This run uses the ASAP7 PDK with modified .lib files. The gates' delay, capacitance and power values were changed, so the results differ from those of the original ASAP7. The other PDK files (.lef, .gds, wire RC) are unchanged.

`config.mk`:
```
export PLATFORM = asap7
export DESIGN_NAME = coproc_arbiter_flat
export DESIGN_NICKNAME = d
export VERILOG_FILES = /design/src/rtl/coproc_pkg.sv /design/src/rtl/coproc_arbiter_if.sv /design/src/rtl/coproc_arb_grant.sv /design/src/rtl/coproc_arbiter.sv /design/src/flat_wrapper.sv
export SDC_FILE = /design/constraint.sdc
export NUM_CORES = 1
export LEC_CHECK = 0
export BUFFER_PORTS_ARGS = -buffer_cell BUFx2_ASAP7_75t_R
export CORE_ASPECT_RATIO = 1.2
export CORE_MARGIN = 1
export CORE_UTILIZATION = 46
export CORNER = TC
export CTS_BUF_LIST = BUFx16f_ASAP7_75t_R
export DETAILED_ROUTE_END_ITERATION = 10
export MAX_ROUTING_LAYER = M5
export PLACE_DENSITY = 0.82
export SETUP_SLACK_MARGIN = 50.0
export SLEW_MARGIN = 40
export SYNTH_ARGS = -nofsm -noshare
export SYNTH_HDL_FRONTEND = slang
export SYNTH_SLANG_ARGS = --single-unit
export TC_NLDM_LIB_FILES = /design/modified/asap7sc7p5t_AO_RVT_TT_nldm_211120.lib /design/modified/asap7sc7p5t_INVBUF_RVT_TT_nldm_220122.lib /design/modified/asap7sc7p5t_OA_RVT_TT_nldm_211120.lib /design/modified/asap7sc7p5t_SIMPLE_RVT_TT_nldm_211120.lib /design/modified/asap7sc7p5t_SEQ_RVT_TT_nldm_220123.lib
```
`constraint.sdc`:
```
# times in ps, capacitances in fF
create_clock -name clk -period 405 [get_ports clk]
set_input_delay 60.75 -clock clk [delete_from_list [all_inputs] [get_ports clk]]
set_output_delay 60.75 -clock clk [all_outputs]
set_load 1 [all_outputs]
```
`src/rtl/coproc_pkg.sv`:
```
// Shared definitions for the coprocessor arbiter: op codes, coprocessor
// select map, sequencer states and select-lookup helpers.
package coproc_pkg;

  typedef enum logic [1:0] {
    OP_MUL = 2'd0,
    OP_DIV = 2'd1,
    OP_SHF = 2'd2,
    OP_INV = 2'd3
  } op_e;

  localparam logic [10:0] SEL_BUSY = 11'h000;
  localparam logic [10:0] SEL_STAT = 11'h001;
  localparam logic [10:0] SEL_PHI  = 11'h002;
  localparam logic [10:0] SEL_PLO  = 11'h003;
  localparam logic [10:0] SEL_QUOT = 11'h004;
  localparam logic [10:0] SEL_REM  = 11'h005;
  localparam logic [10:0] SEL_SHI  = 11'h006;
  localparam logic [10:0] SEL_SLO  = 11'h007;
  localparam logic [10:0] SEL_MUL  = 11'h008;
  localparam logic [10:0] SEL_DIV  = 11'h009;
  localparam logic [10:0] SEL_SHF  = 11'h00A;

  typedef enum logic [2:0] {
    IDLE,
    ISSUE,
    POLL,
    PCHK,
    RD_HI,
    RD_LO,
    RD_X,
    FIN
  } state_e;

  // Shift commands carry the format in sel[7:6].
  function automatic logic [10:0] issue_sel(input op_e op, input logic [1:0] fmt);
    case (op)
      OP_MUL:  return SEL_MUL;
      OP_DIV:  return SEL_DIV;
      default: return {3'b000, fmt, 2'b00, SEL_SHF[3:0]};
    endcase
  endfunction

  function automatic logic [10:0] rd_hi_sel(input op_e op);
    case (op)
      OP_MUL:  return SEL_PHI;
      OP_DIV:  return SEL_QUOT;
      default: return SEL_SHI;
    endcase
  endfunction

  function automatic logic [10:0] rd_lo_sel(input op_e op);
    case (op)
      OP_MUL:  return SEL_PLO;
      OP_DIV:  return SEL_REM;
      default: return SEL_SLO;
    endcase
  endfunction

endpackage

```
`src/rtl/coproc_arbiter_if.sv`:
```
// Requester and coprocessor signals of the arbiter. The slave modport is the
// arbiter's view; master is the requesters/coprocessor side.
interface coproc_arbiter_if #(
  parameter int WIDTH = 16
);
  logic [1:0]         req;
  logic [3:0]         op;
  logic [3:0]         fmt;
  logic [2*WIDTH-1:0] a;
  logic [2*WIDTH-1:0] b;
  logic [2*WIDTH-1:0] c;
  logic [1:0]         done;
  logic [WIDTH-1:0]   res_hi;
  logic [WIDTH-1:0]   res_lo;
  logic               res_ovf;
  logic [10:0]        cp_sel;
  logic               cp_go;
  logic [WIDTH-1:0]   cp_a;
  logic [WIDTH-1:0]   cp_b;
  logic [WIDTH-1:0]   cp_c;
  logic [WIDTH-1:0]   cp_y;

  modport slave (
    input  req, op, fmt, a, b, c, cp_y,
    output done, res_hi, res_lo, res_ovf, cp_sel, cp_go, cp_a, cp_b, cp_c
  );

  modport master (
    output req, op, fmt, a, b, c, cp_y,
    input  done, res_hi, res_lo, res_ovf, cp_sel, cp_go, cp_a, cp_b, cp_c
  );
endinterface

```
`src/rtl/coproc_arb_grant.sv`:
```
// Two-way grant selection. COPROC_ARB_RR_EN selects round-robin with a
// last-granted pointer; otherwise port 0 has fixed priority.
module coproc_arb_grant (
`ifdef COPROC_ARB_RR_EN
  input  logic       clk,
  input  logic       arstn,
`endif
  input  logic       en,
  input  logic [1:0] req,
  input  logic [1:0] done,
  output logic       gnt_vld,
  output logic       gnt_port
);

  logic [1:0] elig;

  always_comb begin
    elig = req & ~done;
  end

`ifdef COPROC_ARB_RR_EN
  logic last_q;

  always_ff @(posedge clk or negedge arstn) begin
    if (!arstn)
      last_q <= 1'b1;
    else if (gnt_vld)
      last_q <= gnt_port;
  end

  always_comb begin
    gnt_vld  = en & (|elig);
    gnt_port = (elig == 2'b11) ? ~last_q : elig[1];
  end
`else
  // Port 1 waits while req[0] is high, even in port 0's done cycle.
  always_comb begin
    gnt_vld  = en & (elig[0] | (elig[1] & ~req[0]));
    gnt_port = ~elig[0];
  end
`endif

endmodule

```
`src/rtl/coproc_arbiter.sv`:
```
// Shares the mul/div/shift coprocessor between two requesters: grant, issue,
// poll busy, read back results, pulse done. Build option: COPROC_ARB_RR_EN.
module coproc_arbiter
  import coproc_pkg::*;
#(
  parameter int WIDTH = 16
) (
  input  logic            clk,
  input  logic            arstn,
  coproc_arbiter_if.slave bus
);

  state_e           state_q, state_d;
  logic             port_q;
  op_e              op_q;
  logic [1:0]       fmt_q;
  logic [WIDTH-1:0] a_q, b_q, c_q;
  logic [WIDTH-1:0] res_hi_q, res_lo_q;
  logic             res_ovf_q;
  logic [1:0]       done_q;
  logic             gnt_vld, gnt_port;
  op_e              gnt_op;
  logic [10:0]      sel;
  logic             go;

  coproc_arb_grant u_grant (
`ifdef COPROC_ARB_RR_EN
    .clk      (clk),
    .arstn    (arstn),
`endif
    .en       (state_q == IDLE),
    .req      (bus.req),
    .done     (done_q),
    .gnt_vld  (gnt_vld),
    .gnt_port (gnt_port)
  );

  always_comb begin
    gnt_op = op_e'(gnt_port ? bus.op[3:2] : bus.op[1:0]);
  end

  always_ff @(posedge clk or negedge arstn) begin
    if (!arstn)
      state_q <= IDLE;
    else
      state_q <= state_d;
  end

  always_comb begin
    state_d = state_q;
    go      = 1'b0;
    sel     = SEL_BUSY;
    case (state_q)
      IDLE: begin
        if (gnt_vld)
          state_d = (gnt_op == OP_INV) ? FIN : ISSUE;
      end
      ISSUE: begin
        go      = 1'b1;
        sel     = issue_sel(op_q, fmt_q);
        state_d = POLL;
      end
      POLL: begin
        go      = 1'b1;
        sel     = SEL_BUSY;
        state_d = PCHK;
      end
      PCHK: begin
        state_d = bus.cp_y[0] ? POLL : RD_HI;
      end
      RD_HI: begin
        go      = 1'b1;
        sel     = rd_hi_sel(op_q);
        state_d = RD_LO;
      end
      RD_LO: begin
        go      = 1'b1;
        sel     = rd_lo_sel(op_q);
        state_d = RD_X;
      end
      RD_X: begin
        if (op_q == OP_DIV) begin
          go  = 1'b1;
          sel = SEL_STAT;
        end
        state_d = FIN;
      end
      FIN: begin
        state_d = IDLE;
      end
      default: state_d = IDLE;
    endcase
  end

  always_ff @(posedge clk or negedge arstn) begin
    if (!arstn) begin
      port_q    <= 1'b0;
      op_q      <= OP_MUL;
      fmt_q     <= '0;
      a_q       <= '0;
      b_q       <= '0;
      c_q       <= '0;
      res_hi_q  <= '0;
      res_lo_q  <= '0;
      res_ovf_q <= 1'b0;
      done_q    <= '0;
    end else begin
      done_q <= '0;
      case (state_q)
        IDLE: begin
          if (gnt_vld) begin
            port_q <= gnt_port;
            op_q   <= gnt_op;
            fmt_q  <= gnt_port ? bus.fmt[3:2] : bus.fmt[1:0];
            a_q    <= gnt_port ? bus.a[2*WIDTH-1:WIDTH] : bus.a[WIDTH-1:0];
            b_q    <= gnt_port ? bus.b[2*WIDTH-1:WIDTH] : bus.b[WIDTH-1:0];
            c_q    <= gnt_port ? bus.c[2*WIDTH-1:WIDTH] : bus.c[WIDTH-1:0];
          end
        end
        RD_LO: res_hi_q <= bus.cp_y;
        RD_X:  res_lo_q <= bus.cp_y;
        FIN: begin
          if (op_q == OP_INV) begin
            res_hi_q <= '0;
            res_lo_q <= '0;
          end
          res_ovf_q      <= (op_q == OP_DIV) ? bus.cp_y[8] : 1'b0;
          done_q[port_q] <= 1'b1;
        end
        default: ;
      endcase
    end
  end

  always_comb begin
    bus.done    = done_q;
    bus.res_hi  = res_hi_q;
    bus.res_lo  = res_lo_q;
    bus.res_ovf = res_ovf_q;
    bus.cp_sel  = sel;
    bus.cp_go   = go;
    bus.cp_a    = a_q;
    bus.cp_b    = b_q;
    bus.cp_c    = c_q;
  end

endmodule

```
`src/flat_wrapper.sv`:
```
// flat-port wrapper written by rule: the top's interface ports become plain ports
module coproc_arbiter_flat import coproc_pkg::*;
#(
  parameter int WIDTH = 16
)
  (clk, arstn, bus_req, bus_op, bus_fmt, bus_a, bus_b, bus_c, bus_cp_y, bus_done, bus_res_hi, bus_res_lo, bus_res_ovf, bus_cp_sel, bus_cp_go, bus_cp_a, bus_cp_b, bus_cp_c);
  coproc_arbiter_if #(.WIDTH(WIDTH)) bus_i ();
  input  logic clk;
  input  logic arstn;
  input wire logic [$bits(bus_i.req)-1:0] bus_req;
  input wire logic [$bits(bus_i.op)-1:0] bus_op;
  input wire logic [$bits(bus_i.fmt)-1:0] bus_fmt;
  input wire logic [$bits(bus_i.a)-1:0] bus_a;
  input wire logic [$bits(bus_i.b)-1:0] bus_b;
  input wire logic [$bits(bus_i.c)-1:0] bus_c;
  input wire logic [$bits(bus_i.cp_y)-1:0] bus_cp_y;
  output wire logic [$bits(bus_i.done)-1:0] bus_done;
  output wire logic [$bits(bus_i.res_hi)-1:0] bus_res_hi;
  output wire logic [$bits(bus_i.res_lo)-1:0] bus_res_lo;
  output wire logic [$bits(bus_i.res_ovf)-1:0] bus_res_ovf;
  output wire logic [$bits(bus_i.cp_sel)-1:0] bus_cp_sel;
  output wire logic [$bits(bus_i.cp_go)-1:0] bus_cp_go;
  output wire logic [$bits(bus_i.cp_a)-1:0] bus_cp_a;
  output wire logic [$bits(bus_i.cp_b)-1:0] bus_cp_b;
  output wire logic [$bits(bus_i.cp_c)-1:0] bus_cp_c;
  assign bus_i.req = bus_req;
  assign bus_i.op = bus_op;
  assign bus_i.fmt = bus_fmt;
  assign bus_i.a = bus_a;
  assign bus_i.b = bus_b;
  assign bus_i.c = bus_c;
  assign bus_i.cp_y = bus_cp_y;
  assign bus_done = bus_i.done;
  assign bus_res_hi = bus_i.res_hi;
  assign bus_res_lo = bus_i.res_lo;
  assign bus_res_ovf = bus_i.res_ovf;
  assign bus_cp_sel = bus_i.cp_sel;
  assign bus_cp_go = bus_i.cp_go;
  assign bus_cp_a = bus_i.cp_a;
  assign bus_cp_b = bus_i.cp_b;
  assign bus_cp_c = bus_i.cp_c;
  coproc_arbiter #(.WIDTH(WIDTH)) u_core (.clk(clk), .arstn(arstn), .bus(bus_i));
endmodule
```
`asap7_excerpts/config.mk`:
```
# From asap7/config.mk (excerpt)
# A value set with ?= is a default, which the design's own settings replace.
export DONT_USE_CELLS          = *x1p*_ASAP7* *xp*_ASAP7*
export DONT_USE_CELLS          += SDF* ICG*
export IO_PLACER_H             ?= M4
export IO_PLACER_V             ?= M5
export PLACE_DENSITY ?= 0.60
export MIN_ROUTING_LAYER       ?= M2
export MIN_CLK_ROUTING_LAYER   ?= M4
export MAX_ROUTING_LAYER       ?= M7
```
`asap7_excerpts/tech.lef`:
```
# From asap7/lef/asap7_tech_1x_201209.lef (excerpt)
LAYER M1
  TYPE ROUTING ;
  DIRECTION VERTICAL ;
  PITCH 0.036 ;
  WIDTH 0.018 ;
END M1
LAYER M2
  TYPE ROUTING ;
  DIRECTION HORIZONTAL ;
  WIDTH 0.018 ;
  PITCH 0.045 0.036 ;
END M2
LAYER M3
  TYPE ROUTING ;
  DIRECTION VERTICAL ;
  PITCH 0.036 ;
  WIDTH 0.018 ;
END M3
LAYER M4
  TYPE ROUTING ;
  DIRECTION HORIZONTAL ;
  PITCH 0.048 ;
  WIDTH 0.024 ;
END M4
LAYER M5
  TYPE ROUTING ;
  DIRECTION VERTICAL ;
  PITCH 0.048 ;
  WIDTH 0.024 ;
END M5
LAYER M6
  TYPE ROUTING ;
  DIRECTION HORIZONTAL ;
  PITCH 0.064 ;
  WIDTH 0.032 ;
END M6
LAYER M7
  TYPE ROUTING ;
  DIRECTION VERTICAL ;
  PITCH 0.064 ;
  WIDTH 0.032 ;
  TYPE ROUTING ;
  DIRECTION VERTICAL ;
END M7
# From asap7/lef/asap7sc7p5t_28_R_1x_220121a.lef (excerpt)
SITE asap7sc7p5t
  CLASS CORE ;
  SIZE 0.054 BY 0.270 ;
END asap7sc7p5t
```
`asap7_excerpts/setRC.tcl`:
```
# From asap7/setRC.tcl (excerpt)
# kohm/um and fF/um, for estimates until the routed wires are extracted.
set_layer_rc -layer M2 -resistance 4.62311E-02 -capacitance 1.84542E-01
set_layer_rc -layer M3 -resistance 3.63251E-02 -capacitance 1.53955E-01
set_layer_rc -layer M4 -resistance 2.03083E-02 -capacitance 1.89434E-01
set_layer_rc -layer M5 -resistance 1.93005E-02 -capacitance 1.71593E-01
set_layer_rc -layer M6 -resistance 1.18619E-02 -capacitance 1.76146E-01
set_layer_rc -layer M7 -resistance 1.25311E-02 -capacitance 1.47030E-01
set_wire_rc -signal -resistance 3.23151E-02 -capacitance 1.73323E-01
set_wire_rc -clock -resistance 5.13971E-02 -capacitance 1.44549E-01
```
`asap7_excerpts/modified/cells.lib`:
```
/* modified .lib: these are not the original PDK's values */
/* An excerpt, not the whole library; the values are the modified ones that the flow read. Cells:
   for some kinds of gate, the type with the most instances after synthesis of run 1. Some cells of
   the worst setup path after layout of run 1 are included. Delay tables are given for some arcs of
   that path, cut to the rows and columns near its slews and loads. Further tables are examples,
   with their first few index points only. All files have the units and conditions of the first.
   Everything else is left out. */
/* /design/modified/asap7sc7p5t_AO_RVT_TT_nldm_211120.lib (modified) */
library (asap7sc7p5t_AO_RVT_TT_nldm_211120) {
  delay_model : table_lookup;
  capacitive_load_unit (1,ff);
  leakage_power_unit : "1pW";
  time_unit : "1ps";
  voltage_unit : "1V";
  input_threshold_pct_fall : 50;
  input_threshold_pct_rise : 50;
  nom_voltage : 0.7;
  output_threshold_pct_fall : 50;
  output_threshold_pct_rise : 50;
  slew_lower_threshold_pct_fall : 10;
  slew_lower_threshold_pct_rise : 10;
  slew_upper_threshold_pct_fall : 90;
  slew_upper_threshold_pct_rise : 90;
  lu_table_template (delay_template_7x7_x1) {
    variable_1 : input_net_transition;
    variable_2 : total_output_net_capacitance;
  }
  cell (AO21x1_ASAP7_75t_R) {
    area : 0.08748;
    leakage_power () {
      value : 101.92;
    }
    pin (Y) {
      direction : output;
      function : "(A1 * A2) + (B)";
      max_capacitance : 46.08;
      timing () {
        related_pin : "A1";
        timing_sense : positive_unate;
        timing_type : combinational;
        cell_rise (delay_template_7x7_x1) {
          index_1 ("5, 10, 20");
          index_2 ("0.72, 1.44");
          values ( \
            "23.2233, 27.7815", \
            "24.7664, 29.3224", \
            "27.601, 32.1617" \
          );
        }
      }
    }
    pin (A1) {
      direction : input;
      capacitance : 0.733953;
      rise_capacitance : 0.733953;
      fall_capacitance : 0.722672;
    }
    pin (A2) {
      direction : input;
      capacitance : 0.752426;
      rise_capacitance : 0.752426;
      fall_capacitance : 0.751885;
    }
    pin (B) {
      direction : input;
      capacitance : 0.753373;
      rise_capacitance : 0.745153;
      fall_capacitance : 0.753373;
    }
  }
}
/* /design/modified/asap7sc7p5t_INVBUF_RVT_TT_nldm_220122.lib (modified) */
library (asap7sc7p5t_INVBUF_RVT_TT_nldm_211120) {
  lu_table_template (delay_template_7x7_x1) {
    variable_1 : input_net_transition;
    variable_2 : total_output_net_capacitance;
  }
  cell (BUFx2_ASAP7_75t_R) {
    area : 0.0729;
    leakage_power () {
      value : 125.512;
    }
    pin (Y) {
      direction : output;
      function : "A";
      max_capacitance : 92.16;
    }
    pin (A) {
      direction : input;
      capacitance : 0.769362;
      rise_capacitance : 0.769362;
      fall_capacitance : 0.769291;
    }
  }
  cell (BUFx3_ASAP7_75t_R) {
    area : 0.08748;
    pin (Y) {
      direction : output;
      function : "A";
      max_capacitance : 92.16;
      timing () {
        related_pin : "A";
        timing_sense : positive_unate;
        timing_type : combinational;
        cell_rise (delay_template_7x7_x1) {
          index_1 ("10, 20, 40, 80");
          index_2 ("1.44, 2.88");
          values ( \
            "29.5968, 33.7404", \
            "35.2908, 39.3931", \
            "44.3349, 48.5594", \
            "56.5421, 60.9965" \
          );
        }
      }
    }
    pin (A) {
      direction : input;
      capacitance : 0.90661;
      rise_capacitance : 0.90661;
      fall_capacitance : 0.906575;
    }
  }
  cell (INVx1_ASAP7_75t_R) {
    area : 0.04374;
    leakage_power () {
      value : 71.6223;
    }
    pin (Y) {
      direction : output;
      function : "!A";
      max_capacitance : 46.08;
      timing () {
        related_pin : "A";
        timing_sense : negative_unate;
        timing_type : combinational;
        cell_rise (delay_template_7x7_x1) {
          index_1 ("5, 10");
          index_2 ("0.72, 1.44");
          values ( \
            "7.73601, 11.0222", \
            "9.74328, 13.0098" \
          );
        }
      }
    }
    pin (A) {
      direction : input;
      capacitance : 0.657124;
      rise_capacitance : 0.657124;
      fall_capacitance : 0.656826;
    }
  }
}
/* /design/modified/asap7sc7p5t_OA_RVT_TT_nldm_211120.lib (modified) */
library (asap7sc7p5t_OA_RVT_TT_nldm_211120) {
  lu_table_template (delay_template_7x7_x1) {
    variable_1 : input_net_transition;
    variable_2 : total_output_net_capacitance;
  }
  power_lut_template (power_template_7x7_x1) {
    variable_1 : input_transition_time;
    variable_2 : total_output_net_capacitance;
  }
  cell (OA21x2_ASAP7_75t_R) {
    area : 0.10206;
    leakage_power () {
      value : 126.254;
    }
    pin (Y) {
      direction : output;
      function : "(A1 * B) + (A2 * B)";
      max_capacitance : 92.16;
      timing () {
        related_pin : "A1";
        timing_sense : positive_unate;
        timing_type : combinational;
        cell_rise (delay_template_7x7_x1) {
          index_1 ("5, 10, 20");
          index_2 ("1.44, 2.88");
          values ( \
            "29.4489, 34.5978", \
            "31.5722, 36.7177", \
            "36.1939, 41.2612" \
          );
        }
      }
      internal_power () {
        related_pin : "B";
        when : "(!A1 * A2)";
        rise_power (power_template_7x7_x1) {
          index_1 ("5, 10, 20");
          index_2 ("1.44, 2.88");
          values ( \
            "0.223122, 0.233904", \
            "0.218365, 0.228822", \
            "0.212989, 0.217831" \
          );
        }
      }
    }
    pin (A1) {
      direction : input;
      capacitance : 0.565778;
      rise_capacitance : 0.558088;
      fall_capacitance : 0.565778;
    }
    pin (A2) {
      direction : input;
      capacitance : 0.596589;
      rise_capacitance : 0.595602;
      fall_capacitance : 0.596589;
    }
    pin (B) {
      direction : input;
      capacitance : 0.584107;
      rise_capacitance : 0.584107;
      fall_capacitance : 0.576413;
    }
  }
}
/* /design/modified/asap7sc7p5t_SIMPLE_RVT_TT_nldm_211120.lib (modified) */
library (asap7sc7p5t_SIMPLE_RVT_TT_nldm_211120) {
  lu_table_template (delay_template_7x7_x1) {
    variable_1 : input_net_transition;
    variable_2 : total_output_net_capacitance;
  }
  power_lut_template (power_template_7x7_x1) {
    variable_1 : input_transition_time;
    variable_2 : total_output_net_capacitance;
  }
  cell (AND3x1_ASAP7_75t_R) {
    area : 0.08748;
    leakage_power () {
      value : 122.927;
    }
    pin (Y) {
      direction : output;
      function : "(A * B * C)";
      max_capacitance : 46.08;
      timing () {
        related_pin : "A";
        timing_sense : positive_unate;
        timing_type : combinational;
        cell_rise (delay_template_7x7_x1) {
          index_1 ("5, 10, 20");
          index_2 ("0.72, 1.44");
          values ( \
            "38.1116, 44.6929", \
            "40.3663, 47.0299", \
            "45.3533, 51.8254" \
          );
        }
      }
      internal_power () {
        related_pin : "C";
        rise_power (power_template_7x7_x1) {
          index_1 ("5, 10, 20");
          index_2 ("0.72, 1.44, 2.88");
          values ( \
            "0.126918, 0.132454, 0.138405", \
            "0.122744, 0.128027, 0.134013", \
            "0.116591, 0.121384, 0.124358" \
          );
        }
      }
    }
    pin (A) {
      direction : input;
      capacitance : 0.654628;
      rise_capacitance : 0.653903;
      fall_capacitance : 0.654628;
    }
    pin (B) {
      direction : input;
      capacitance : 0.613847;
      rise_capacitance : 0.613847;
      fall_capacitance : 0.600622;
    }
    pin (C) {
      direction : input;
      capacitance : 0.613042;
      rise_capacitance : 0.613042;
      fall_capacitance : 0.598597;
    }
  }
  cell (NAND2x2_ASAP7_75t_R) {
    area : 0.1458;
    leakage_power () {
      value : 131.379;
    }
    pin (Y) {
      direction : output;
      function : "(!A) + (!B)";
      max_capacitance : 92.16;
      timing () {
        related_pin : "B";
        timing_sense : negative_unate;
        timing_type : combinational;
        cell_fall (delay_template_7x7_x1) {
          index_1 ("20, 40");
          index_2 ("1.44, 2.88");
          values ( \
            "10.6777, 13.6728", \
            "13.4331, 17.5783" \
          );
        }
      }
    }
    pin (A) {
      direction : input;
      capacitance : 1.96049;
      rise_capacitance : 1.96049;
      fall_capacitance : 1.88449;
    }
    pin (B) {
      direction : input;
      capacitance : 2.08031;
      rise_capacitance : 2.0789;
      fall_capacitance : 2.08031;
    }
  }
  cell (NOR2x1_ASAP7_75t_R) {
    area : 0.08748;
    leakage_power () {
      value : 79.6009;
    }
    pin (Y) {
      direction : output;
      function : "(!A * !B)";
      max_capacitance : 46.08;
      timing () {
        related_pin : "B";
        timing_sense : negative_unate;
        timing_type : combinational;
        cell_rise (delay_template_7x7_x1) {
          index_1 ("40, 80");
          index_2 ("0.72, 1.44, 2.88");
          values ( \
            "26.0215, 33.8871, 46.2486", \
            "33.0345, 43.7543, 60.2593" \
          );
        }
      }
    }
    pin (A) {
      direction : input;
      capacitance : 1.2517;
      rise_capacitance : 1.20468;
      fall_capacitance : 1.2517;
    }
    pin (B) {
      direction : input;
      capacitance : 1.27147;
      rise_capacitance : 1.27147;
      fall_capacitance : 1.26839;
    }
  }
  cell (OR3x1_ASAP7_75t_R) {
    area : 0.08748;
    leakage_power () {
      value : 71.1263;
    }
    pin (Y) {
      direction : output;
      function : "(A) + (B) + (C)";
      max_capacitance : 46.08;
      timing () {
        related_pin : "B";
        timing_sense : positive_unate;
        timing_type : combinational;
        cell_fall (delay_template_7x7_x1) {
          index_1 ("10, 20");
          index_2 ("1.44, 2.88");
          values ( \
            "52.093, 61.7123", \
            "55.9762, 65.5899" \
          );
        }
      }
    }
    pin (A) {
      direction : input;
      capacitance : 0.591509;
      rise_capacitance : 0.591509;
      fall_capacitance : 0.589412;
    }
    pin (B) {
      direction : input;
      capacitance : 0.553062;
      rise_capacitance : 0.541743;
      fall_capacitance : 0.553062;
    }
    pin (C) {
      direction : input;
      capacitance : 0.553348;
      rise_capacitance : 0.540973;
      fall_capacitance : 0.553348;
    }
  }
  cell (TIEHIx1_ASAP7_75t_R) {
    area : 0.04374;
    leakage_power () {
      value : 0.911906;
    }
    pin (H) {
      direction : output;
      function : "1";
    }
  }
}
/* /design/modified/asap7sc7p5t_SEQ_RVT_TT_nldm_220123.lib (modified) */
library (asap7sc7p5t_SEQ_RVT_TT_nldm_220123) {
  lu_table_template (delay_template_7x7) {
    variable_1 : input_net_transition;
    variable_2 : total_output_net_capacitance;
  }
  power_lut_template (passive_power_template_7x1) {
    variable_1 : input_transition_time;
  }
  cell (DFFASRHQNx1_ASAP7_75t_R) {
    area : 0.37908;
    leakage_power () {
      value : 274.127;
    }
    pin (QN) {
      direction : output;
      function : "IQN";
      max_capacitance : 46.08;
      timing () {
        related_pin : "CLK";
        timing_sense : non_unate;
        timing_type : rising_edge;
        cell_rise (delay_template_7x7) {
          index_1 ("20, 40");
          index_2 ("1.44, 2.88, 5.76");
          values ( \
            "93.5838, 106.543, 127.979", \
            "102.04, 115.015, 136.458" \
          );
        }
      }
    }
    pin (CLK) {
      direction : input;
      capacitance : 0.523076;
      rise_capacitance : 0.523076;
      fall_capacitance : 0.521038;
      internal_power () {
        when : "(!D * !RESETN * !SETN * !QN)";
        rise_power (passive_power_template_7x1) {
          index_1 ("5, 10");
          values ( \
            "0.210941, 0.208645" \
          );
        }
      }
    }
    pin (D) {
      direction : input;
      capacitance : 0.634697;
      rise_capacitance : 0.634697;
      fall_capacitance : 0.631393;
    }
    pin (RESETN) {
      direction : input;
      capacitance : 0.835963;
      rise_capacitance : 0.835963;
      fall_capacitance : 0.833176;
    }
    pin (SETN) {
      direction : input;
      capacitance : 1.21978;
      rise_capacitance : 1.21728;
      fall_capacitance : 1.21978;
    }
    ff (IQN,IQNN) {
      clear : "!SETN";
      clocked_on : "CLK";
      next_state : "!D";
      preset : "!RESETN";
    }
  }
}
```
Results with the modified .lib:
### The excerpt's cells in the synthesized netlist of run 1

Instances and area:

| library cell | count | area (sq um) |
|---|---|---|
| DFFASRHQNx1 | 91 | 34.496 |
| INVx1 | 91 | 3.980 |
| OA21x2 | 60 | 6.124 |
| AND3x1 | 55 | 4.811 |
| OR3x1 | 55 | 4.811 |
| AO21x1 | 54 | 4.724 |
| BUFx2 | 38 | 2.770 |
| NOR2x1 | 6 | 0.525 |
| BUFx3 | 3 | 0.262 |
| NAND2x2 | 2 | 0.292 |
| TIEHIx1 | 1 | 0.044 |
| types not in the excerpt (13) | 63 | 7.392 |
| total | 519 | 70.232 |

### Slew, load and delay along the final worst setup path of run 1

With extracted wires. A load is pins plus wire; the timer also models wire resistance, so a delay can differ from the table's value at that load.

| launch | value |
|---|---|
| path kind | register to output |
| clock arrival at the launching flip-flop | 99.4 ps |

Arcs:

| library cell | pins | edge in and out | wire delay to the input (ps) | input slew (ps) | output load (fF) | cell delay (ps) | output arrival (ps) |
|---|---|---|---|---|---|---|---|
| DFFASRHQNx1 | CLK->QN | rise->rise | 0.0 | 22.5 | 3.88 | 114.9 | 214.3 |
| BUFx3 | A->Y | rise->rise | 0.3 | 74.4 | 2.32 | 57.5 | 272.0 |
| NAND2x2 | B->Y | rise->fall | 0.2 | 23.1 | 2.36 | 13.1 | 285.3 |
| BUFx6f | A->Y | fall->fall | 0.2 | 20.0 | 1.82 | 35.3 | 320.8 |
| OR3x1 | B->Y | fall->fall | 0.1 | 11.7 | 2.62 | 60.6 | 381.5 |
| NOR2x1 | B->Y | fall->rise | 0.1 | 43.0 | 1.17 | 31.6 | 413.2 |
| BUFx3 | A->Y | rise->rise | 0.2 | 38.2 | 1.62 | 44.0 | 457.4 |

| end of the path | value |
|---|---|
| data arrival time | 457.6 ps |
| required time | 344.3 ps |
| path slack | -113.4 ps |

Results with the modified .lib:
==> reports/qor.csv, run 1 <==
stage,metric,value,unit
die,fp-row-count,49,
timing,fin_crit_sh,1.28,
cells_and_area,fin_util,0.676,
run_status,status,finished with violations,
die,fp.dieH,15.5,um
cells_and_area,regArea,34.5,um^2
timing,min_period,518,ps
job,max_cap_violations,0,
power,peakVddDrop,10.2,mV
logic_synthesis,yosys_warnings,1,
die,die_w,13.3,um
clocking,cts_root_buffer,BUFx16f,
cells_and_area,layout-drive-gt1-share,0.430,
critical_path,start_kind,flop,
critical_path,crit_family,buffers and inverters,
timing,setup_ws,-113,ps
logic_synthesis,synth_cell_type_count,24,
logic_synthesis,ys_seq_area_frac,0.491,
critical_path,critical_path_required,344,ps
critical_path,slowest_stage,DFFASRHQNx1,
timing,setup_viol,69,
die,start_util,0.473,
critical_path,cp.buffers_inverters,3,
timing,drv_slew,0,
critical_path,cp_slowest_stage_delay,115,ps
die,die_area,206,um^2
cells_and_area,fin_nets,975,
placement,io_buffers,213,
logic_synthesis,netlist_area,70.2,um^2
grt,grt_pass1_wl,3.01,mm
cells_and_area,n_fill_cell,764,
detailed_routing,drt_wl_total,1.93,mm
power,cellPowerDensity,16600,nW/um^2
run_status,violations,setup timing,
detailed_routing,drc_errors,0,
critical_path,crit_chain,BUFx3 > NAND2x2 > BUFx6f > OR3x1 > NOR2x1 > BUFx3,
timing,timing_hold_violations_final,0,
cells_and_area,insertedDiodeCount,0,
grt,grt_pass1_vias,6035,
timing,skew,9.73,ps
logic_synthesis,syn_inst,519,
detailed_routing,num_vias,6195,
logic_synthesis,synth_area_per_cell,0.135,um^2
detailed_routing,first_pass_iters,4,
detailed_routing,route.m3.wl,956,um
clocking,cts_sinks,91,
grt,grt-ovfl-total,0,
timing,timing.fmax,1930,MHz
placement,dp_hpwl,1.40,mm
critical_path,path_common_cell,BUFx3,
detailed_routing,drt-vias-per-instance,6.49,
grt,grtUsageTotal,0.147,
timing,tightest_slew,171,ps
detailed_routing,wire_per_inst,2.03,um
clocking,htreeDepth,3,
timing,slew_headroom,0.464,
clocking,clock_latency,99,ps
power,leakagePower,72.1,nW
power,fin_total_pwr,1.66,mW
detailed_routing,wl_m4,265,um
detailed_routing,wl_m2,607,um
placement,place_congestion,0.620,
cells_and_area,multi_input_comb_area,27.6,um^2
logic_synthesis,ys_seq_elements,91,
critical_path,crit_arrival,458,ps
critical_path,worstSetupPathType,reg2out,
critical_path,critPathMaxFanout,3,
die,pin_count,219,
placement,dp.cells,905,
timing,rsz0062_at_grt,yes,
clocking,clock_path_buffers,2,
cells_and_area,area_growth,43.0,%
clocking,cts.clk_slew.worst_paths,23,ps
detailed_routing,ant_nets,0,
clocking,cts_tree,built,
grt,grt_max_degree,46,
hold_path,hp-class,in2reg,
clocking,numCtsBuffers,9,
detailed_routing,drtIter0Drc,144,
die,core,149,um^2
critical_path,end_kind,output pin,
cells_and_area,finalNonFillerCells,954,
through the flow:
stage               setup WS, ps  TNS [ps]  cell area [um^2]  hold slack (ps)
floorplan                  -24.5     -1332              74.4             28.6
global placement           -10.3     -10.3              91.9             90.7
global route                -130     -5037               100            0.572
detailed placement         -15.0     -15.1              91.9             90.1
CTS                         -109     -3682              99.7            0.696
finish                      -113     -4260               100            0.888
timing repair:
action / CTS / global route
cloned: 12 / 1
pin swaps: 13 / 8
hold buffers: 2 / 0
setup buffers: 14 / 4
endpoints found under the setup margin: 97 / 98
endpoints found under the hold margin: 44 / 0
resized for setup: 49 / 10
cell families after synthesis:
family / after synthesis / synth area share
other: 2 / 0.00125
AO/OA/AOI/OAI: 153 / 0.220
AND/OR/NAND/NOR: 132 / 0.169
flip-flops: 91 / 0.491
buffers and inverters: 141 / 0.119
worst register-to-register path, stage by stage (launching register included):
cell	delay [ps]
DFFASRHQNx1	118
BUFx3	63
NAND2x2	17
OR2x2	67
NOR2x2	51
BUFx6f	64
BUFx6f	48
OA21x2	41
layout make-up:
cell class / count / area share
tie cells: 96 / 0.0418
multi-input cells: 286 / 0.275
clock buffers: 9 / 0.0287
clock inverters: 7 / 0.00566
flip-flops and latches: 91 / 0.344
repair buffers: 276 / 0.236
inverters: 91 / 0.0404
well taps: 98 / 0.0285
report_power, final:
group          switching [mW]  internal [mW]  total (mW)
Clock                   0.130          0.176       0.306
Sequential             0.0538          0.361       0.415
Combinational           0.433          0.510       0.943
Total                   0.617           1.05        1.66
cells in the mapped netlist, drive strengths merged:
| library cell | number | share of area |
|---|---|---|
| BUF | 50 | 0.062 |
| INV | 91 | 0.057 |
| TIEHI | 1 | 0.00062 |
| AO21 | 54 | 0.067 |
| TIELO | 1 | 0.00062 |
| OAI21 | 4 | 0.0066 |
| NAND2 | 4 | 0.0066 |
| DFFASRHQN | 91 | 0.49 |
| OA211 | 1 | 0.0017 |
| AO32 | 32 | 0.053 |
| AOI21 | 1 | 0.0017 |
| OR3 | 55 | 0.069 |
| AND2 | 4 | 0.0050 |
| AND4 | 3 | 0.0044 |
| NOR2 | 9 | 0.014 |
| OR2 | 1 | 0.0012 |
| OAI22 | 1 | 0.0021 |
| AND3 | 55 | 0.069 |
| OA21 | 60 | 0.087 |
| OR4 | 1 | 0.0015 |
sequential cells by signal (all words and copies together), names as in the netlist:
signal and cells:
u_core.bus.cp_a 16, u_core.op_q 2, u_core.bus.res_hi 16, u_core.port_q 1
u_core.fmt_q 2, u_core.state_q 3, u_core.bus.done 2, u_core.bus.res_lo 16
u_core.bus.cp_c 16, u_core.bus.res_ovf 1, u_core.bus.cp_b 16
worst paths after layout:
check	start	endpoint	slack [ps]	depth (start not counted)
setup / recovery	u_core.state_q[1]$_DFFE_PN0P_	bus_cp_sel[6]	-113	6
hold / removal	bus_cp_y[11]	u_core.bus.res_lo[11]$_DFFE_PN0P_	0.9	2
setup reg to reg	u_core.state_q[1]$_DFFE_PN0P_	u_core.bus.cp_b[15]$_DFFE_PN0P_	-75	7
hold reg to reg	u_core.port_q$_DFFE_PN0P_	u_core.port_q$_DFFE_PN0P_	99	1
max in group asynchronous	arstn	u_core.bus.cp_c[1]$_DFFE_PN0P_	225	3
min in group asynchronous	arstn	u_core.bus.res_hi[11]$_DFFE_PN0P_	8	2
layer usage:
layer,vias up,global-route usage,part of all wire
M1,2324,-,-
M4,104,0.0528,0.14
M6,0,-,0
M3,526,0.238,0.49
M2,3241,0.222,0.31
M5,0,0.0405,0.054
M7,-,-,0
cells in the final DEF, fill, tap and decap left out:
cell | synthesis | routed
BUFx4 | 0 | 2
AND2x2 | 4 | 3
BUFx2 | 38 | 206
BUFx12f | 0 | 3
AO32x1 | 32 | 32
BUFx10 | 0 | 1
AND3x1 | 55 | 55
AND2x4 | 0 | 1
INVx5 | 0 | 1
BUFx5 | 0 | 1
BUFx16f | 0 | 9
OR4x1 | 1 | 1
OR2x2 | 1 | 1
AOI21x1 | 1 | 1
OR3x1 | 55 | 55
AO21x1 | 54 | 54
OA211x2 | 1 | 1
INVx3 | 0 | 4
NAND2x1 | 2 | 2
NOR2x1 | 6 | 4
OAI22x1 | 1 | 1
NOR2x2 | 3 | 5
TIEHIx1 | 1 | 91
OAI21x1 | 4 | 5
INVx1 | 91 | 88
NAND2x2 | 2 | 2
DFFASRHQNx1 | 91 | 91
INVx2 | 0 | 3
OA21x2 | 60 | 60
TIELOx1 | 1 | 5
BUFx6f | 9 | 32
BUFx4f | 0 | 1
BUFx3 | 3 | 30
INVx4 | 0 | 1
AND4x1 | 3 | 3
INVx6 | 0 | 1
Power figures use the tool's default switching activity.
==> run 2, diff against run 1 <==
==> constraint.sdc (replaced) <==
# times in ps, capacitances in fF
create_clock -name clk -period 440 [get_ports clk]
set_input_delay 66 -clock clk [delete_from_list [all_inputs] [get_ports clk]]
set_output_delay 66 -clock clk [all_outputs]
set_load 5 [all_outputs]
Results with the modified .lib:
==> reports/qor.csv, run 2 (same netlist as run 1, synthesis figures left out) <==
stage,metric,value,unit,change
run_status,status,finished with violations,,unchanged
run_status,violations,setup timing,,unchanged
power,cellPowerDensity,17200,nW/um^2,was 16600 nW/um^2
placement,dp_hpwl,1.37,mm,was 1.40 mm
power,fin_total_pwr,1.72,mW,was 1.66 mW
detailed_routing,drc_errors,0,,unchanged
critical_path,end_kind,output pin,,unchanged
critical_path,path_common_cell,BUFx3,,unchanged
cells_and_area,area_growth,43.0,%,about the same
critical_path,start_kind,flop,,unchanged
cells_and_area,final_common_cell,BUFx2,,unchanged
grt,grt_pass1_vias,5982,,was 6035
placement,place_congestion,0.628,,was 0.620
timing,setup_viol,92,,was 69
die,fp.dieH,15.5,um,unchanged
power,intPower,0.969,mW,was 1.05 mW
detailed_routing,wl_m4,262,um,was 265 um
detailed_routing,drt_wl_total,1.86,mm,was 1.93 mm
timing,drv_slew,0,,unchanged
timing,fin_crit_sh,1.17,,
hold_path,hp-class,in2reg,,unchanged
critical_path,critical_path_required,374,ps,was 344 ps
power,p_comb_frac,0.611,,was 0.567
detailed_routing,drtIter0Drc,98,,was 144
timing,rsz0062_at_grt,yes,,unchanged
clocking,cts.clk_slew.worst_paths,24,ps,was 23 ps
critical_path,crit_arrival,448,ps,was 458 ps
detailed_routing,wire_per_inst,1.97,um,was 2.03 um
timing,timing_hold_violations_final,0,,unchanged
cells_and_area,insertedDiodeCount,0,,unchanged
clocking,cts_sinks,91,,unchanged
clocking,clock_latency,98,ps,was 99 ps
timing,slew_headroom,0.521,,was 0.464
power,peakVddDrop,12.8,mV,was 10.2 mV
cells_and_area,fin_nets,966,,was 975
grt,grt-ovfl-total,0,,unchanged
detailed_routing,route.m3.wl,911,um,was 956 um
detailed_routing,top_layer_used,M5,,unchanged
detailed_routing,ant_nets,0,,unchanged
timing,min_period,514,ps,
clocking,clock_path_buffers,2,,unchanged
detailed_routing,wl_m2,578,um,was 607 um
timing,hold_ws,6.41,ps,was 0.888 ps
cells_and_area,layout-drive-gt1-share,0.419,,was 0.430
timing,timing.fmax,1950,MHz,
grt,grt_max_degree,46,,unchanged
critical_path,slowest_stage,DFFASRHQNx1,,unchanged
clocking,numCtsBuffers,9,,unchanged
timing,skew,6.96,ps,was 9.73 ps
cells_and_area,final_cell_mix,"BUFx2 (206), DFFASRHQNx1 (91), TIEHIx1 (91)",,unchanged
grt,grt_pass1_wl,2.90,mm,was 3.01 mm
timing,tightest_slew,153,ps,was 171 ps
critical_path,cp_slowest_stage_delay,114,ps,was 115 ps
detailed_routing,drt-vias-per-instance,6.47,,was 6.49
critical_path,critPathMaxFanout,4,,was 3
power,pwr-share-clk,0.169,,was 0.184
critical_path,crit_family,flip-flops,,was buffers and inverters
power,leakagePower,71.6,nW,was 72.1 nW
placement,io_buffers,213,,unchanged
critical_path,cp.buffers_inverters,2,,was 3
die,start_util,0.473,,unchanged
job,max_cap_violations,0,,unchanged
power,p_switching,0.755,mW,was 0.617 mW
clocking,cts_root_buffer,BUFx16f,,unchanged
detailed_routing,num_vias,6117,,was 6195
die,die_area,206,um^2,unchanged
clocking,htreeDepth,3,,unchanged
grt,grtUsageTotal,0.142,,was 0.147
die,die_w,13.3,um,unchanged
timing,setup_ws,-73.9,ps,was -113 ps
critical_path,crit_chain,BUFx3 > AND4x1 > OA21x2 > AO21x1 > BUFx3,,was BUFx3 > NAND2x2 > BUFx6f > OR3x1 > NOR2x1 > BUFx3
die,pin_count,219,,unchanged
die,core,149,um^2,unchanged
clocking,cts_tree,built,,unchanged
die,fp-row-count,49,,unchanged
detailed_routing,first_pass_iters,4,,unchanged
power,p_seq_frac,0.220,,was 0.249
critical_path,worstSetupPathType,reg2out,,unchanged
critical_path,rrSetupSlack,-40,ps,was -75 ps
power,switching_share,0.438,,was 0.371
==> run 2: power by group through the flow <==
stage / Combinational [mW] / Clock [mW] / Sequential, mW
3_5_place_dp: 0.936 / 0 / 0.387
5_1_grt: 1.09 / 0.301 / 0.386
4_1_cts: 1.04 / 0.293 / 0.380
3_3_place_gp: 0.925 / 0 / 0.385
2_1_floorplan: 0.721 / 0 / 0.379
6_report: 1.05 / 0.292 / 0.380
==> run 2: metrics by stage <==
stage,instance area (um^2),TNS (ps),setup slack [ps],std cells,utilization
3_5_place_dp,91.0,-0.730,-0.730,897,0.612
5_1_grt,100,-3325,-85.0,945,0.676
4_1_cts,99.9,-2142,-66.6,940,0.672
2_1_floorplan,74.4,0,8.53,613,-
6_report,100,-2345,-73.9,945,0.676
3_3_place_gp,91.0,0,5.98,897,0.612
==> run 2: what timing repair did <==
item / in CTS / in global routing
gates resized for setup: 59 / 4
hold endpoints to repair: 38 / 0
pin swaps: 7 / 5
setup buffers: 15 / 5
hold buffers: 1 / 0
endpoints found under the setup margin: 96 / 97
gates cloned: 11 / 0
==> run 2: worst paths after layout <==
kind | from | to | cells after the start
worst max-delay path | u_core.state_q[0]$_DFFE_PN0P_ | bus_cp_sel[0] | 5
worst min-delay path | bus_cp_y[7] | u_core.bus.res_lo[7]$_DFFE_PN0P_ | 2
worst max register to register | u_core.state_q[1]$_DFFE_PN0P_ | u_core.bus.cp_c[12]$_DFFE_PN0P_ | 8
worst min register to register | u_core.port_q$_DFFE_PN0P_ | u_core.port_q$_DFFE_PN0P_ | 1
max in group asynchronous | arstn | u_core.port_q$_DFFE_PN0P_ | 3
min in group asynchronous | arstn | u_core.bus.res_lo[11]$_DFFE_PN0P_ | 2
==> run 2: per-layer routing <==
metal	vias to the layer above	GRT usage
M1	2308	-
M2	3145	0.212
M3	544	0.224
M4	120	0.0536
M5	0	0.0434
M6	0	-
M7	-	-
==> run 2: cell type report <==
cell class                      instances  area [um^2]
Multi-Input combinational cell        287         27.6
Sequential cell                        91         34.5
Tie cell                               96         4.20
Tap cell                               98         2.86
Fill cell                             739         48.2
Clock buffer                            9         2.89
Inverter                               91         4.02
Timing Repair Buffer                  266         23.0
Clock inverter                          7         1.36
==> run 3, diff against run 2 <==
Settings changed: GPL_TIMING_DRIVEN from default to 0.
Results with the modified .lib:
==> reports/qor.csv, run 3 (same netlist as run 1, synthesis figures left out) <==
stage,metric,value,unit,change
run_status,status,finished with violations,,unchanged
critical_path,critPathMaxFanout,3,,was 4
detailed_routing,drt_wl_total,1.89,mm,was 1.86 mm
clocking,cts_tree,built,,unchanged
grt,grt_pass1_vias,5897,,was 5982
cells_and_area,fin_nets,1000,,was 966
timing,min_period,526,ps,was 514 ps
cells_and_area,insertedDiodeCount,0,,unchanged
critical_path,cp_slowest_stage_delay,103,ps,was 114 ps
timing,setup_ws,-86.2,ps,was -73.9 ps
timing,slew_headroom,0.520,,was 0.521
grt,grt_max_degree,34,,was 46
run_status,violations,setup timing,,unchanged
timing,hold_ws,4.52,ps,was 6.41 ps
clocking,numCtsBuffers,9,,unchanged
cells_and_area,area_growth,47.4,%,was 43.0%
critical_path,crit_family,buffers and inverters,,was flip-flops
critical_path,start_kind,flop,,unchanged
placement,dp.cells,927,,was 897
clocking,clock_latency,100,ps,was 98 ps
die,die_area,206,um^2,unchanged
critical_path,crit_arrival,460,ps,was 448 ps
grt,grtUsageTotal,0.144,,was 0.142
cells_and_area,final_cell_mix,"BUFx2 (235), DFFASRHQNx1 (91), TIEHIx1 (91)",,"was BUFx2 (206), DFFASRHQNx1 (91), TIEHIx1 (91)"
cells_and_area,final_common_cell,BUFx2,,unchanged
die,start_util,0.473,,unchanged
critical_path,crit_chain,BUFx6f > NAND2x2 > OR2x2 > BUFx6f > BUFx12f > OA21x2 > BUFx6f,,was BUFx3 > AND4x1 > OA21x2 > AO21x1 > BUFx3
die,fp.dieH,15.5,um,unchanged
die,fp-row-count,49,,unchanged
detailed_routing,drt-vias-per-instance,6.43,,was 6.47
die,die_w,13.3,um,unchanged
cells_and_area,finalNonFillerCells,979,,was 945
timing,timing.fmax,1900,MHz,was 1950 MHz
clocking,htreeDepth,3,,unchanged
detailed_routing,drtIter0Drc,193,,was 98
clocking,clock_path_buffers,2,,unchanged
power,leakagePower,74.9,nW,was 71.6 nW
critical_path,end_kind,output pin,,unchanged
cells_and_area,n_fill_cell,771,,was 739
power,peakVddDrop,11.1,mV,was 12.8 mV
power,cellPowerDensity,17100,nW/um^2,was 17200 nW/um^2
timing,fin_crit_sh,1.20,,was 1.17
critical_path,path_common_cell,BUFx6f,,was BUFx3
job,max_cap_violations,0,,unchanged
detailed_routing,num_vias,6292,,was 6117
clocking,cts_root_buffer,BUFx16f,,unchanged
cells_and_area,multi_input_comb_area,27.8,um^2,was 27.6 um^2
placement,io_buffers,213,,unchanged
grt,grt-ovfl-total,0,,unchanged
die,pin_count,219,,unchanged
die,core,149,um^2,unchanged
grt,grt_pass1_wl,2.96,mm,was 2.90 mm
critical_path,cp.buffers_inverters,4,,was 2
critical_path,worstSetupPathType,reg2out,,unchanged
cells_and_area,regArea,34.5,um^2,unchanged
power,fin_total_pwr,1.77,mW,was 1.72 mW
detailed_routing,wire_per_inst,1.93,um,was 1.97 um
cells_and_area,layout-drive-gt1-share,0.447,,was 0.419
timing,rsz0062_at_grt,yes,,unchanged
timing,drv_slew,0,,unchanged
critical_path,critical_path_required,374,ps,about the same
placement,place_congestion,0.598,,was 0.628
timing,timing_hold_violations_final,0,,unchanged
timing,tightest_slew,154,ps,was 153 ps
hold_path,hp-class,in2reg,,unchanged
detailed_routing,drc_errors,0,,unchanged
placement,post-place-ws,-45.7,ps,was -0.730 ps
critical_path,slowest_stage,DFFASRHQNx1,,unchanged
detailed_routing,ant_nets,0,,unchanged
detailed_routing,first_pass_iters,3,,was 4
timing,setup_viol,76,,was 92
clocking,cts_sinks,91,,unchanged
placement,dp_hpwl,1.41,mm,was 1.37 mm
timing,skew,7.50,ps,was 6.96 ps
clocking,cts.clk_slew.worst_paths,25,ps,was 24 ps
-- run 3: through the flow --
step	utilization	instance area (um^2)	TNS, ps
after floorplan	-	74.4	0
after global placement	0.625	92.8	-1414
after detailed placement	0.630	93.7	-1499
after CTS	0.692	103	-3665
after global routing	0.697	104	-5938
final	0.697	104	-4977
-- run 3: path summary, 6_finish.rpt --
kind,start,endpoint,slack [ps],depth (start not counted)
worst max-delay path,u_core.state_q[2]$_DFFE_PN0P_,bus_cp_go,-86,7
worst min-delay path,bus_cp_y[5],u_core.bus.res_hi[5]$_DFFE_PN0P_,5,2
worst max register to register,u_core.state_q[2]$_DFFE_PN0P_,u_core.bus.cp_c[6]$_DFFE_PN0P_,-86,9
worst min register to register,u_core.port_q$_DFFE_PN0P_,u_core.port_q$_DFFE_PN0P_,98,1
max in group asynchronous,arstn,u_core.bus.cp_b[11]$_DFFE_PN0P_,223,5
min in group asynchronous,arstn,u_core.bus.res_lo[10]$_DFFE_PN0P_,34,3
-- run 3: what timing repair did --
item                                   in CTS  in global routing
setup endpoints to repair                  90                 98
gates cloned                                6                  0
hold buffers                                2                  0
resized for setup                          57                  9
pin swaps                                   7                  0
endpoints found under the hold margin      18                  0
setup buffers                              23                  5
-- run 3: power by group --
group	leakage, nW	switching (mW)	internal, mW	total (mW)
logic	53.9	0.591	0.497	1.09
clock network	5.75	0.132	0.167	0.299
registers	15.3	0.0461	0.332	0.378
-- run 3: worst reg2reg max path, stage delays in order, from the launching register on --
cell and delay [ps]:
DFFASRHQNx1 100, BUFx6f 47, NAND2x2 14, OR2x2 48
BUFx6f 40, BUFx3 47, BUFx12f 45, NOR2x2 55
BUFx6f 65, OA21x2 40
-- run 3: layer usage --
metal	vias to the layer above	wire (um)	global-route usage
M7	-	0	-
M6	0	0	-
M5	0	107	0.0401
M4	121	268	0.0538
M3	565	883	0.215
M2	3233	627	0.237
M1	2373	-	-
-- run 3: cell type report --
class | count | share of cell area
plain buffers | 50 | 0.0518
clock buffers | 9 | 0.0279
clock inverters | 7 | 0.0137
inverters | 91 | 0.0392
multi-input cells | 286 | 0.268
flip-flops and latches | 91 | 0.333
well taps | 98 | 0.0276
tie cells | 96 | 0.0406
repair buffers | 251 | 0.198
